### src/rtl/fetch_unit_if.sv
// Instruction-memory request/acknowledge bundle between the fetch unit and its memory.
// Handshake: imem_req is held high with imem_addr stable until a cycle with imem_ack=1;
// imem_rdata is valid only in that ack cycle, and the ack may land in the same cycle req rises.
interface fetch_unit_if;
  logic [31:0] imem_addr;
  logic        imem_req;
  logic        imem_ack;
  logic [31:0] imem_rdata;

  modport master (
    output imem_addr,
    output imem_req,
    input  imem_ack,
    input  imem_rdata
  );

  modport slave (
    input  imem_addr,
    input  imem_req,
    output imem_ack,
    output imem_rdata
  );
endinterface

### src/rtl/fetch_unit.sv
// Instruction fetch stage: PC sequencing, IF/ID pipeline register, stall hold buffer and
// squashing of in-flight fetches when the decode stage redirects to a branch or jump target.
module fetch_unit #(
  parameter logic [31:0] RESET_PC = 32'h0000_0000
) (
  input  logic                 clk,
  input  logic                 rst,
  fetch_unit_if.master         imem,
  input  logic                 stall,
  input  logic                 branch,
  input  logic [31:0]          branch_target,
  input  logic                 jumpsel,
  input  logic [31:0]          jump_target,
  output logic [31:0]          ifid_instr,
  output logic [31:0]          ifid_pc4,
  output logic                 ifid_valid,
  output logic [5:0]           opc,
  output logic [1:0]           state_dbg
);

  typedef enum logic [1:0] {
    FETCH   = 2'd0,
    HOLD    = 2'd1,
    DISCARD = 2'd2
  } state_e;

  state_e      state, state_n;
  logic [31:0] pc, pc_n;
  logic [31:0] buf_instr, buf_instr_n;
  logic [31:0] buf_pc4, buf_pc4_n;
  logic [31:0] req_addr, req_addr_n;
  logic [31:0] ifid_instr_n, ifid_pc4_n;
  logic        ifid_valid_n;

  logic        redirect;
  logic [31:0] target;
  logic [31:0] pc_plus4;

  // A stalled decode stage cannot commit a redirect, so it is ignored outright.
  assign redirect = (branch | jumpsel) & ~stall;
  assign target   = branch ? branch_target : jump_target;
  assign pc_plus4 = pc + 32'd4;

  assign imem.imem_req  = (state != HOLD);
  assign imem.imem_addr = (state == DISCARD) ? req_addr : pc;
  assign opc            = ifid_instr[31:26];
  assign state_dbg      = state;

  always_ff @(posedge clk or posedge rst) begin
    if (rst) begin
      state      <= FETCH;
      pc         <= RESET_PC;
      buf_instr  <= 32'h0;
      buf_pc4    <= 32'h0;
      req_addr   <= 32'h0;
      ifid_instr <= 32'h0;
      ifid_pc4   <= 32'h0;
      ifid_valid <= 1'b0;
    end else begin
      state      <= state_n;
      pc         <= pc_n;
      buf_instr  <= buf_instr_n;
      buf_pc4    <= buf_pc4_n;
      req_addr   <= req_addr_n;
      ifid_instr <= ifid_instr_n;
      ifid_pc4   <= ifid_pc4_n;
      ifid_valid <= ifid_valid_n;
    end
  end

  always_comb begin
    state_n      = state;
    pc_n         = pc;
    buf_instr_n  = buf_instr;
    buf_pc4_n    = buf_pc4;
    req_addr_n   = req_addr;
    ifid_instr_n = ifid_instr;
    ifid_pc4_n   = ifid_pc4;
    ifid_valid_n = ifid_valid;

    case (state)
      FETCH: begin
        if (redirect) begin
          pc_n         = target;
          ifid_instr_n = 32'h0;
          ifid_valid_n = 1'b0;
          // Without an ack the old request is still owed a response; park its address.
          if (!imem.imem_ack) begin
            req_addr_n = pc;
            state_n    = DISCARD;
          end
        end else if (imem.imem_ack && !stall) begin
          ifid_instr_n = imem.imem_rdata;
          ifid_pc4_n   = pc_plus4;
          ifid_valid_n = 1'b1;
          pc_n         = pc_plus4;
        end else if (imem.imem_ack && stall) begin
          buf_instr_n = imem.imem_rdata;
          buf_pc4_n   = pc_plus4;
          pc_n        = pc_plus4;
          state_n     = HOLD;
        end else if (!stall) begin
          ifid_instr_n = 32'h0;
          ifid_valid_n = 1'b0;
        end
      end

      HOLD: begin
        if (redirect) begin
          pc_n         = target;
          ifid_instr_n = 32'h0;
          ifid_valid_n = 1'b0;
          state_n      = FETCH;
        end else if (!stall) begin
          ifid_instr_n = buf_instr;
          ifid_pc4_n   = buf_pc4;
          ifid_valid_n = 1'b1;
          state_n      = FETCH;
        end
      end

      DISCARD: begin
        if (!stall) begin
          ifid_instr_n = 32'h0;
          ifid_valid_n = 1'b0;
        end
        if (redirect) begin
          pc_n = target;
        end
        if (imem.imem_ack) begin
          state_n = FETCH;
        end
      end

      default: begin
        state_n = FETCH;
      end
    endcase
  end

endmodule
### src/flat_wrapper.sv
// flat-port wrapper written by rule: the top's interface ports become plain ports
module fetch_unit_flat 
#(
  parameter logic [31:0] RESET_PC = 32'h0000_0000
)
  (clk, rst, stall, branch, branch_target, jumpsel, jump_target, ifid_instr, ifid_pc4, ifid_valid, opc, state_dbg, imem_imem_addr, imem_imem_req, imem_imem_ack, imem_imem_rdata);
  fetch_unit_if imem_i ();
  input  logic clk;
  input  logic rst;
  input  logic stall;
  input  logic branch;
  input  logic [31:0] branch_target;
  input  logic jumpsel;
  input  logic [31:0] jump_target;
  output logic [31:0] ifid_instr;
  output logic [31:0] ifid_pc4;
  output logic ifid_valid;
  output logic [5:0] opc;
  output logic [1:0] state_dbg;
  output wire logic [$bits(imem_i.imem_addr)-1:0] imem_imem_addr;
  output wire logic [$bits(imem_i.imem_req)-1:0] imem_imem_req;
  input wire logic [$bits(imem_i.imem_ack)-1:0] imem_imem_ack;
  input wire logic [$bits(imem_i.imem_rdata)-1:0] imem_imem_rdata;
  assign imem_imem_addr = imem_i.imem_addr;
  assign imem_imem_req = imem_i.imem_req;
  assign imem_i.imem_ack = imem_imem_ack;
  assign imem_i.imem_rdata = imem_imem_rdata;
  fetch_unit #(.RESET_PC(RESET_PC)) u_core (.clk(clk), .rst(rst), .imem(imem_i), .stall(stall), .branch(branch), .branch_target(branch_target), .jumpsel(jumpsel), .jump_target(jump_target), .ifid_instr(ifid_instr), .ifid_pc4(ifid_pc4), .ifid_valid(ifid_valid), .opc(opc), .state_dbg(state_dbg));
endmodule
### config.mk
export PLATFORM = ihp-sg13g2
export DESIGN_NAME = fetch_unit_flat
export DESIGN_NICKNAME = d
export VERILOG_FILES = /design/src/rtl/fetch_unit_if.sv /design/src/rtl/fetch_unit.sv /design/src/flat_wrapper.sv
export SDC_FILE = /design/constraint.sdc
export NUM_CORES = 1
export LEC_CHECK = 0
export BUFFER_PORTS_ARGS = -buffer_cell sg13g2_buf_2
export CORE_MARGIN = 25
export CORE_UTILIZATION = 45
export CTS_CLUSTER_DIAMETER = 150
export DETAILED_ROUTE_END_ITERATION = 6
export PLACE_DENSITY_LB_ADDON = 0.05
export REMOVE_ABC_BUFFERS = 1
export SYNTH_ARGS = -nofsm -noshare
export SYNTH_HDL_FRONTEND = slang
export SYNTH_SLANG_ARGS = --single-unit
export TNS_END_PERCENT = 5
### constraint.sdc
create_clock -name clk -period 4.87 [get_ports clk]
set_clock_uncertainty 0.1 [all_clocks]
set_input_delay 0 -clock clk [delete_from_list [all_inputs] [get_ports clk]]
set_output_delay 0 -clock clk [all_outputs]
set_load 0.03 [all_outputs]
==> results of run 1 <==
## power groups by stage
stage | clock network [mW] | registers, mW | logic [mW]
floorplan | 0 | 3.18 | 0.671
global placement | 0 | 3.07 | 1.21
detailed placement | 0 | 3.07 | 1.22
CTS | 1.48 | 3.06 | 1.29
global route | 1.56 | 3.11 | 1.39
finish | 1.47 | 3.06 | 1.27
## layout make-up
type,count,area share (%)
clock buffers,49,6.52
repair buffers,436,19.5
multi-input cells,660,31.7
flip-flops and latches,195,41.4
clock inverters,3,0.0708
inverters,31,0.732
## cells in the mapped netlist, drive strengths merged
cell / n
a21oi: 59
xnor2: 22
nand2b: 15
or4: 1
xor2: 5
buf: 102
mux2: 114
nor2b: 10
or2: 2
nand3: 9
dfrbpq: 195
inv: 31
nand4: 18
nand2: 85
and3: 10
and2: 10
a22oi: 59
and4: 3
nor3: 9
a21o: 33
nor4: 8
nor2: 48
o21ai: 140
## sequential cells by signal, summed over array words and instances (netlist names)
register / cells
u_core.state_dbg: 2
u_core.ifid_instr: 32
u_core.ifid_pc4: 32
u_core.pc: 32
u_core.ifid_valid: 1
u_core.buf_instr: 32
u_core.buf_pc4: 32
u_core.req_addr: 32
## metal layers
metal   wire length [µm]  vias up  GRT usage [%]
Metal1                 -     4391              -
Metal2             21000     3754           20.2
Metal3             20000       81           15.2
Metal4               471        0              0
Metal5                 0        -              0
## worst max-delay path: stages (launching register included)
cell and delay, ps:
sg13g2_dfrbpq_1 260, sg13g2_nand4_1 570, sg13g2_nor4_2 530, sg13g2_nand4_1 310
sg13g2_xnor2_1 180, sg13g2_o21ai_1 90
## cells by family after synthesis
| kind of cell | Yosys count |
|---|---|
| buffers and inverters | 133 |
| xor gates and xnor gates | 27 |
| AOI/OAI and AO/OA | 291 |
| muxes | 114 |
| and+or+nand+nor | 228 |
| DFF | 195 |
## worst min path at each step
stage,slack [ps],depth (start not counted),to
6_report,80,3,u_core.buf_instr[11]
5_1_grt,20,3,u_core.buf_instr[11]
3_5_place_dp,100,2,u_core.buf_instr[11]
2_1_floorplan,30,1,u_core.buf_instr[0]
4_1_cts,60,3,u_core.buf_instr[11]
3_3_place_gp,100,2,u_core.buf_instr[11]
## stage by stage
stage                     std cells  setup WS, ps  instance area [µm²]  hold slack [ps]  utilization [%]
after floorplan                 886          1260                17000             29.2                -
after global placement         1216          2760                19800              101             50.6
after detailed placement       1216          2730                19800             99.9             50.6
after CTS                      1374          2670                23100             63.3             58.9
after global routing           1374          2460                23100             19.3             58.9
final                          1374          2690                23100             79.0             58.9
## what timing repair did
| item | CTS | global route |
|---|---|---|
| hold buffers | 106 | 0 |
| setup buffers | 0 | 0 |
| gates resized for setup | 0 | 0 |
| endpoints found under the hold margin | 109 | 0 |
| setup endpoints to repair | 0 | 0 |
==> key figures, run 1 <==
Logic synthesis
  • Share of the synthesized area in compound gates (AO/OA/AOI/OAI): roughly 16%
  • Top cells by area in the synthesized netlist: sg13g2_dfrbpq_1 53%, sg13g2_mux2_1 11%, sg13g2_o21ai_1 7.1%, sg13g2_a22oi_1 3.6%, sg13g2_nand2_1 3.4%
  • Share of synthesized area occupied by flip-flops and latches: between 50% and 60%
  • Area share of the largest cell type after synthesis: a little over half
  • Share of cell area taken by muxes after synthesis: between 10% and 20%
  • Netlist Area Pre-Place: 0.0180 mm²
  • Largest family of logic cells by synthesized area: compound AO/OA/AOI/OAI gates
  • Library cell occupying the most area in the post-synthesis netlist: sg13g2_dfrbpq_1
  • Cell count after synthesis: between 900 and 1000
  • Mapped Avg Cell Area: roughly 18 µm²
  • Post-synthesis simple-gate area fraction: around 11%
  • Count of distinct cell types in the synthesized netlist: 30
  • Yosys reg bits: between 150 and 200
  • Xor-xnor portion of the synthesized cell area: about 2.2%
  • Yosys synthesis warning count: 1

Worst setup path
  • Destination of the worst register-to-register timing path: u_core.ifid_pc4[17]
  • Timing startpoint of the critical path: u_core.pc[3]
  • Setup crit end kind: register
  • Worst Reg-to-Reg Cells: 5
  • Top fanout value on the critical path: 8
  • Crit path kind: register to register
  • Timing endpoint of the critical path: u_core.ifid_pc4[17]
  • Launch point of the worst reg-to-reg path: u_core.pc[3]
  • Nature of the critical path startpoint: register
  • Required time at the worst-slack endpoint: between 5000 and 6000 ps
  • Crit path arrival time: between 2000 and 2500 ps
  • Slack of the worst reg-to-reg path: 2690 ps

STA
  • Final total negative setup slack: 0 ps
  • Least-Margin Pin Slew: 647 ps
  • Final worst-path cycle share: between 40% and 50%
  • Pins over their slew limit: 0
  • RSZ-0062 raised after global routing: false
  • Period minus WS final: between 2000 and 2500 ps
  • Setup-failing EPs final: 0
  • Hold violation count in the final report: 0
  • Max frequency: approximately 0.46 GHz
  • Max-slew headroom at the worst pin: 74.2%
  • Pins over their fanout limit: 1

Cells and area
  • Share of cells above drive strength 1: 19.2%
  • Register area: between 0.009 and 0.01 mm²
  • Footprint of the multi-input gates: about 0.0073 mm²
  • Growth of design area from synthesis to finish: 28.4%
  • Nets: between 1000 and 1500
  • Antenna diode count: 0
  • Filler instances: 2055
  • Most frequent standard cell in the layout excluding fill and tap cells: sg13g2_buf_2
  • Top library cells by usage in the layout, fill and taps aside: 207 x sg13g2_buf_2, 195 x sg13g2_dfrbpq_1, 140 x sg13g2_o21ai_1

Clock tree
  • Clock latency reported for the late side of the worst-skew pair: between 300 and 400 ps
  • Maximum buffer depth of the clock tree: 3
  • Clk Tree Root Cell: sg13g2_buf_8
  • Number of buffers added by the clock tree synthesis step: between 40 and 50
  • Number of H-tree levels: 5
  • Clock tree from TritonCTS: done
  • Clock sink total: 195
  • Clock slew at the register clock pins of the worst setup and hold paths: ~30 ps

Pwr
  • Leakage power: between 1000 and 1500 nW
  • Switching power as a share of total power: roughly 25%
  • Combinational Power Share: 21.9%
  • Design internal power: around 4.4 mW
  • Pwr Density: roughly 250 mW/mm²
  • Total power draw: ~5.8 mW
  • Clock power share: 25.3%
  • Net Sw Power: roughly 1.4 mW
  • IR drop worst, VDD: 0.00307 V
  • Relative contribution of sequential cells to total power: about 53%

Route
  • Final routed DRC violation total: 0
  • Drt via density: ~6.0
  • DRC violation total after the first TritonRoute iteration: 329
  • Wire length per cell: 30.2 µm
  • Detailed-router iteration count before antenna repair: 4
  • Via count of the routed design: around 8200
  • Total Wirelength: ~42000 µm
  • Post-detailed-route count of antenna-violating nets: 0

Die
  • Number of tap cells inserted: 0
  • Die span in y: around 250 µm
  • Die width: between 200 and 250 µm
  • Die Outline Area: 0.0624 mm²
  • Floorplan row count: 52
  • Area of the core: roughly 0.039 mm²
  • Initial core utilization: a little under half
  • I/O pin count: roughly 210

Place
  • Placer congestion estimate: about 0.56
  • Count of port buffers added during placement: slightly above 200
  • Estimated wirelength of the detail-placed design: approximately 32000 µm

Global routing
  • Maximum number of pins on one net before global-route repair: 17
  • Number of antenna violations at the first check in global routing: 0
  • Total gr overflow: 0
  • Via count of the first global-routing pass: approximately 8900
  • Wire length of the first global-routing pass: approximately 63000 µm
  • GRT Overall Usage: between 8 and 9%

Run status
  • Status: complete, but fails checks
  • Violations in the final reports: fanout limit

Hold path
  • Hold_sp: imem_imem_rdata[11]
  • Class of the tightest hold or removal check: input port to register

Job
  • Reported max-cap violation count: 0
No activity file was read; power rests on OpenSTA's default activity.
==> run 2, diff against run 1 <==
==> constraint.sdc (replaced) <==
create_clock -name clk -period 1.9 [get_ports clk]
set_clock_uncertainty 0.1 [all_clocks]
set_input_delay 0 -clock clk [delete_from_list [all_inputs] [get_ports clk]]
set_output_delay 0 -clock clk [all_outputs]
set_load 0.03 [all_outputs]
==> key figures, run 2 (synthesis results as in run 1) <==
Worst setup path
  • Nature of the critical path startpoint: register
  • Required time at the worst-slack endpoint: 2030 ps
  • Crit path arrival time: 1890 ps
  • Setup crit end kind: register
  • Top fanout value on the critical path: 7
  • Crit path kind: register to register
  • Worst Reg-to-Reg Cells: 6

Clock tree
  • Clock sink total: between 150 and 200
  • Clock slew at the register clock pins of the worst setup and hold paths: approximately 30 ps
  • Number of buffers added by the clock tree synthesis step: 49
  • Clock latency reported for the late side of the worst-skew pair: ~370 ps
  • Clk Tree Root Cell: sg13g2_buf_8
  • Clock tree from TritonCTS: done
  • Number of H-tree levels: 5
  • Maximum buffer depth of the clock tree: 3
  • Number of setup buffers added after CTS: 0

Cells and area
  • Filler instances: about 2000
  • Most frequent standard cell in the layout excluding fill and tap cells: sg13g2_buf_2
  • Top library cells by usage in the layout, fill and taps aside: 222 x sg13g2_buf_2, 195 x sg13g2_dfrbpq_1, 140 x sg13g2_o21ai_1
  • Growth of design area from synthesis to finish: 29.7%
  • Nets: between 1500 and 2000
  • Antenna diode count: 0
  • Share of cells above drive strength 1: between 20% and 30%

Hold path
  • Class of the tightest hold or removal check: input port to register
  • Worst hold path depth: 4

STA
  • Pins over their slew limit: 0
  • Least-Margin Pin Slew: roughly 540 ps
  • Max-slew headroom at the worst pin: roughly four fifths
  • Min setup slack post-route: between 100 and 150 ps
  • Hold WS: roughly 22 ps
  • Max frequency: between 0.5 and 0.6 GHz
  • Final total negative setup slack: 0 ps
  • Setup-failing EPs final: 0
  • Final worst-path cycle share: slightly above 90%
  • Pins over their fanout limit: 1
  • Period minus WS final: ~1800 ps
  • Hold violation count in the final report: 0
  • RSZ-0062 raised after global routing: true

Pwr
  • Clock power share: 25.2%
  • Leakage power: 1170 nW
  • Combinational Power Share: roughly 22%
  • Net Sw Power: 3.65 mW
  • Relative contribution of sequential cells to total power: about 53%
  • IR drop worst, VDD: about 0.019 V
  • Pwr Density: about 640 mW/mm²
  • Switching power as a share of total power: 24.5%
  • Design internal power: 11.2 mW

Die
  • Initial core utilization: between 40% and 50%
  • Floorplan row count: between 50 and 60
  • Die Outline Area: roughly 0.062 mm²
  • Die width: approximately 250 µm
  • Die span in y: between 200 and 250 µm
  • Number of tap cells inserted: 0
  • Area of the core: around 0.039 mm²
  • I/O pin count: 208

Run status
  • Violations in the final reports: fanout limit
  • Status: complete, but fails checks

Global routing
  • GRT Overall Usage: between 8 and 9%
  • Via count of the first global-routing pass: approximately 9100
  • Number of antenna violations at the first check in global routing: 0
  • Total gr overflow: 0
  • Wire length of the first global-routing pass: ~63000 µm
  • Maximum number of pins on one net before global-route repair: 17

Job
  • Reported max-cap violation count: 0

Place
  • Pre-CTS setup slack: 114 ps
  • Estimated wirelength of the detail-placed design: ~32000 µm
  • Count of port buffers added during placement: just over 200
  • Placer congestion estimate: about 0.56

Route
  • Total Wirelength: about 42000 µm
  • Drt via density: approximately 6
  • Wire length per cell: ~30 µm
  • DRC violation total after the first TritonRoute iteration: approximately 430
  • Final routed DRC violation total: 0
  • Post-detailed-route count of antenna-violating nets: 0
  • Via count of the routed design: around 8500
  • Detailed-router iteration count before antenna repair: 4
run 2: changes by cell type in the layout (fill, tap and decap cells not counted), sizes merged:
cell,before,now
buf,379,415
dlygate4sd3,106,99
run 2: cell type report:
cell class	count	area [µm²]	share of cell area, %
sequential	195	9550	41.0
inverter	31	169	0.724
multi-input combinational	660	7320	31.4
clock buffer	49	1500	6.46
clock inverter	3	16.3	0.0701
timing repair buffer	465	4740	20.3
run 2: timing repair:
item	4_1_cts	5_1_grt
hold buffers	99	0
pin swaps	0	1
gates resized for setup	1	2
hold endpoints to repair	103	0
setup endpoints to repair	13	16
run 2: critical path, cell delays in order (launching register included):
cell and delay, ps:
sg13g2_dfrbpq_1 250, sg13g2_nand4_1 300, sg13g2_nor4_2 310, sg13g2_buf_1 130, sg13g2_nand4_1 240, sg13g2_xnor2_1 180
sg13g2_o21ai_1 110
run 2: routing by layer:
layer / GRT usage (%) / vias up / wire length, µm
Metal1: - / 4453 / -
Metal2: 20.6 / 3922 / 21600
Metal3: 15.0 / 85 / 19800
Metal4: 0 / 0 / 416
Metal5: 0 / - / 0
run 2: worst paths after layout:
path,startpoint,slack (ps),endpoint
worst max register to register,u_core.pc[11],140,u_core.ifid_pc4[27]
max in group asynchronous,rst,1150,u_core.ifid_instr[11]
worst min-delay path,branch,20,u_core.pc[1]
worst max-delay path,u_core.pc[11],140,u_core.ifid_pc4[27]
min in group asynchronous,rst,40,u_core.req_addr[31]
worst min register to register,u_core.ifid_instr[2],180,u_core.ifid_instr[2]
run 2: power groups by stage:
stage	logic, mW	registers, mW	clock network [mW]
floorplan	1.72	8.15	0
global placement	3.19	7.83	0
detailed placement	3.20	7.85	0
CTS	3.36	7.82	3.79
global route	3.63	7.93	3.96
finish	3.31	7.82	3.74
run 2: metrics by stage:
stage | total power [mW] | instance area [µm²] | cells | utilization [%]
after floorplan | 9.87 | 17000 | 886 | -
after global placement | 11.0 | 20200 | 1252 | 51.5
after detailed placement | 11.1 | 20200 | 1252 | 51.5
after CTS | 15.0 | 23300 | 1403 | 59.5
after global routing | 15.5 | 23300 | 1403 | 59.5
final | 14.9 | 23300 | 1403 | 59.5
==> run 3, diff against run 2 <==
--- a/config.mk
+++ b/config.mk
@@ -5,6 +5,7 @@
 export SDC_FILE = /design/constraint.sdc
 export NUM_CORES = 1
 export LEC_CHECK = 0
+export ABC_AREA = 1
 export BUFFER_PORTS_ARGS = -buffer_cell sg13g2_buf_2
 export CORE_MARGIN = 25
 export CORE_UTILIZATION = 45
==> key figures, run 3 <==
Route
  • Metal2 Routed Length: approximately 22000 µm
  • Length of routed Metal3 wiring: roughly 20000 µm
  • DRC violation total after the first TritonRoute iteration: roughly 440
  • Via count of the routed design: 9201
  • Post-detailed-route count of antenna-violating nets: 0
  • Total Wirelength: about 42000 µm
  • Wire length per cell: roughly 26 µm
  • Drt via density: roughly 5.6
  • Final routed DRC violation total: 0
  • DR WL Metal4: around 370 µm
  • Detailed-router iteration count before antenna repair: 4

Logic synthesis
  • Yosys reg bits: approximately 200
  • Count of distinct cell types in the synthesized netlist: 25
  • Library cell occupying the most area in the post-synthesis netlist: sg13g2_dfrbpq_1
  • Share of synthesized area occupied by flip-flops and latches: around 54%
  • Most frequent cells after synthesis: 255 x sg13g2_o21ai_1, 222 x sg13g2_nand2_1, 195 x sg13g2_dfrbpq_1, 149 x sg13g2_inv_1, 88 x sg13g2_a21oi_1
  • Most frequently used flop master after synthesis: sg13g2_dfrbpq_1
  • Area share of the largest cell type after synthesis: between 50 and 60%
  • Mapped Avg Cell Area: 14.8 µm²
  • Cell count after synthesis: approximately 1200
  • Netlist Area Pre-Place: between 0.015 and 0.02 mm²
  • Yosys synthesis warning count: 1
  • Top cells by area in the synthesized netlist: sg13g2_dfrbpq_1 54%, sg13g2_o21ai_1 13%, sg13g2_nand2_1 9.0%, sg13g2_inv_1 4.6%, sg13g2_a21oi_1 4.5%
  • Most frequent cell after synthesis: sg13g2_o21ai_1

Die
  • Area of the core: roughly 0.039 mm²
  • I/O pin count: about 210
  • Number of tap cells inserted: 0
  • Die Outline Area: between 0.06 and 0.07 mm²
  • Initial core utilization: 45.7%
  • Die span in y: between 200 and 250 µm
  • Floorplan row count: 52
  • Die width: roughly 250 µm

Place
  • Placer congestion estimate: 0.551
  • DP Area: about 0.020 mm²
  • Count of port buffers added during placement: approximately 210
  • Inst Count DP: between 1000 and 1500
  • Estimated wirelength of the detail-placed design: ~32000 µm

Cells and area
  • Number of non-filler instances in the completed layout: 1647
  • Nets: 1748
  • Most frequent standard cell in the layout excluding fill and tap cells: sg13g2_o21ai_1
  • Final instance area: between 0.02 and 0.025 mm²
  • Filler instances: roughly 2100
  • Antenna diode count: 0
  • Top library cells by usage in the layout, fill and taps aside: 255 x sg13g2_o21ai_1, 232 x sg13g2_buf_2, 222 x sg13g2_nand2_1
  • Register area: 0.00955 mm²
  • Growth of design area from synthesis to finish: 32.2%
  • Share of cells above drive strength 1: between 15 and 20%
  • Footprint of the multi-input gates: just under 0.007 mm²

STA
  • Pins over their slew limit: 0
  • Pins over their fanout limit: 1
  • Max-slew headroom at the worst pin: 81.7%
  • RSZ-0062 raised after global routing: true
  • Hold violation count in the final report: 0
  • Setup-failing EPs final: 0
  • Final worst-path cycle share: just under 100%
  • Max frequency: ~0.55 GHz
  • Period minus WS final: 1830 ps
  • Least-Margin Pin Slew: between 400 and 500 ps

Clock tree
  • Maximum buffer depth of the clock tree: 3
  • Clock latency reported for the late side of the worst-skew pair: ~370 ps
  • Clock tree from TritonCTS: done
  • Clk Tree Root Cell: sg13g2_buf_8
  • Number of buffers added by the clock tree synthesis step: just under 50
  • Clock slew at the register clock pins of the worst setup and hold paths: about 30 ps
  • Clock sink total: 195
  • Number of H-tree levels: 5

Global routing
  • Total gr overflow: 0
  • Wire length of the first global-routing pass: 64000 µm
  • Maximum number of pins on one net before global-route repair: 17
  • Via count of the first global-routing pass: 9433
  • Number of antenna violations at the first check in global routing: 0
  • GRT Overall Usage: approximately 8.9%

Pwr
  • Leakage power: between 1000 and 1500 nW
  • Pwr Density: around 730 mW/mm²
  • IR drop worst, VDD: 0.0104 V

Worst setup path
  • Required time at the worst-slack endpoint: 2060 ps
  • Max stage delay cell, worst path: sg13g2_dfrbpq_2
  • Series of cell instances along the critical path: nand2_2 > nor3_2 > nand4_1 > buf_2 > nor3_2 > nand4_1 > buf_2 > nor3_2 > buf_2 > nand3_1 > buf_1 > nand2_2 > nand2_1 > nand2_1 > nand2_1
  • Setup crit end kind: register
  • Dominant delay contributor by cell family on the critical path: simple AND/OR/NAND/NOR gates
  • Buf/Inv on CP: 4
  • Top fanout value on the critical path: 6
  • Crit path arrival time: around 2000 ps
  • Crit path largest cell delay: between 200 and 250 ps
  • Crit path kind: register to register
  • Nature of the critical path startpoint: register

Job
  • Reported max-cap violation count: 0

Run status
  • Status: complete, but fails checks
  • Violations in the final reports: fanout limit

Hold path
  • Class of the tightest hold or removal check: input port to register
run 3: final timing paths:
path | start | endpoint | slack, ps | cells past startpoint
worst max-delay path | u_core.pc[2] | u_core.pc[28] | 70 | 15
worst min-delay path | imem_imem_rdata[1] | u_core.buf_instr[1] | 80 | 4
worst max register to register | u_core.pc[2] | u_core.pc[28] | 70 | 15
worst min register to register | u_core.req_addr[2] | u_core.req_addr[2] | 190 | 2
max in group asynchronous | rst | u_core.buf_pc4[30] | 830 | 5
min in group asynchronous | rst | u_core.buf_pc4[2] | 290 | 3
run 3: layout make-up:
class                           instances  area share [%]
Clock buffer                           49            6.39
Timing Repair Buffer                  475            20.9
Sequential cell                       195            40.6
Inverter                              149            3.45
Clock inverter                          3          0.0694
Multi-Input combinational cell        776            28.7
run 3: worst min-delay path: stages:
cell and delay (ps):
sg13g2_dlygate4sd3_1 360, sg13g2_buf_2 80, sg13g2_nand2_1 40, sg13g2_o21ai_1 40
run 3: cells by family after synthesis:
family	share of synthesized area [%]
AND/OR/NAND/NOR	17.1
AO/OA/AOI/OAI	19.1
buffers and inverters	8.51
flip-flops	53.6
XOR/XNOR	1.22
multiplexers	0.408
run 3: through the flow:
stage | power (mW) | utilization [%] | TNS, ps | worst slack (ps) | hold slack [ps]
finish | 17.2 | 60.4 | 0 | 69.6 | 79.3
global route | 18.1 | 60.4 | -576 | -72.8 | 63.5
CTS | 17.3 | 60.3 | 0 | 13.3 | 43.3
detailed placement | 13.3 | 52.1 | -43.7 | -19.5 | 74.9
global placement | 13.3 | 52.1 | 0 | 61.4 | 73.1
floorplan | 11.5 | - | -566520 | -2000 | -0.609
run 3: metal layers:
metal   global-route usage (%)  vias to the layer above  part of all wire [%]
Metal2                    21.1                     4176                    52
Metal5                       0                        -                     0
Metal1                       -                     4925                     -
Metal4                  0.0420                        0                  0.88
Metal3                    14.9                      100                    47
run 3: power by group:
group | total (mW) | internal [mW] | switching, mW
clock | 3.77 | 2.50 | 1.26
sequential | 8.46 | 7.93 | 0.537
combinational | 4.95 | 1.77 | 3.18
run 3: what timing repair did:
item                                   in CTS  in global routing
endpoints found under the hold margin     103                  0
setup endpoints to repair                  18                 45
setup buffers                               0                  5
hold buffers                              102                  0
resized for setup                           6                  6
cloned                                      0                  0
pin swaps                                   0                  1
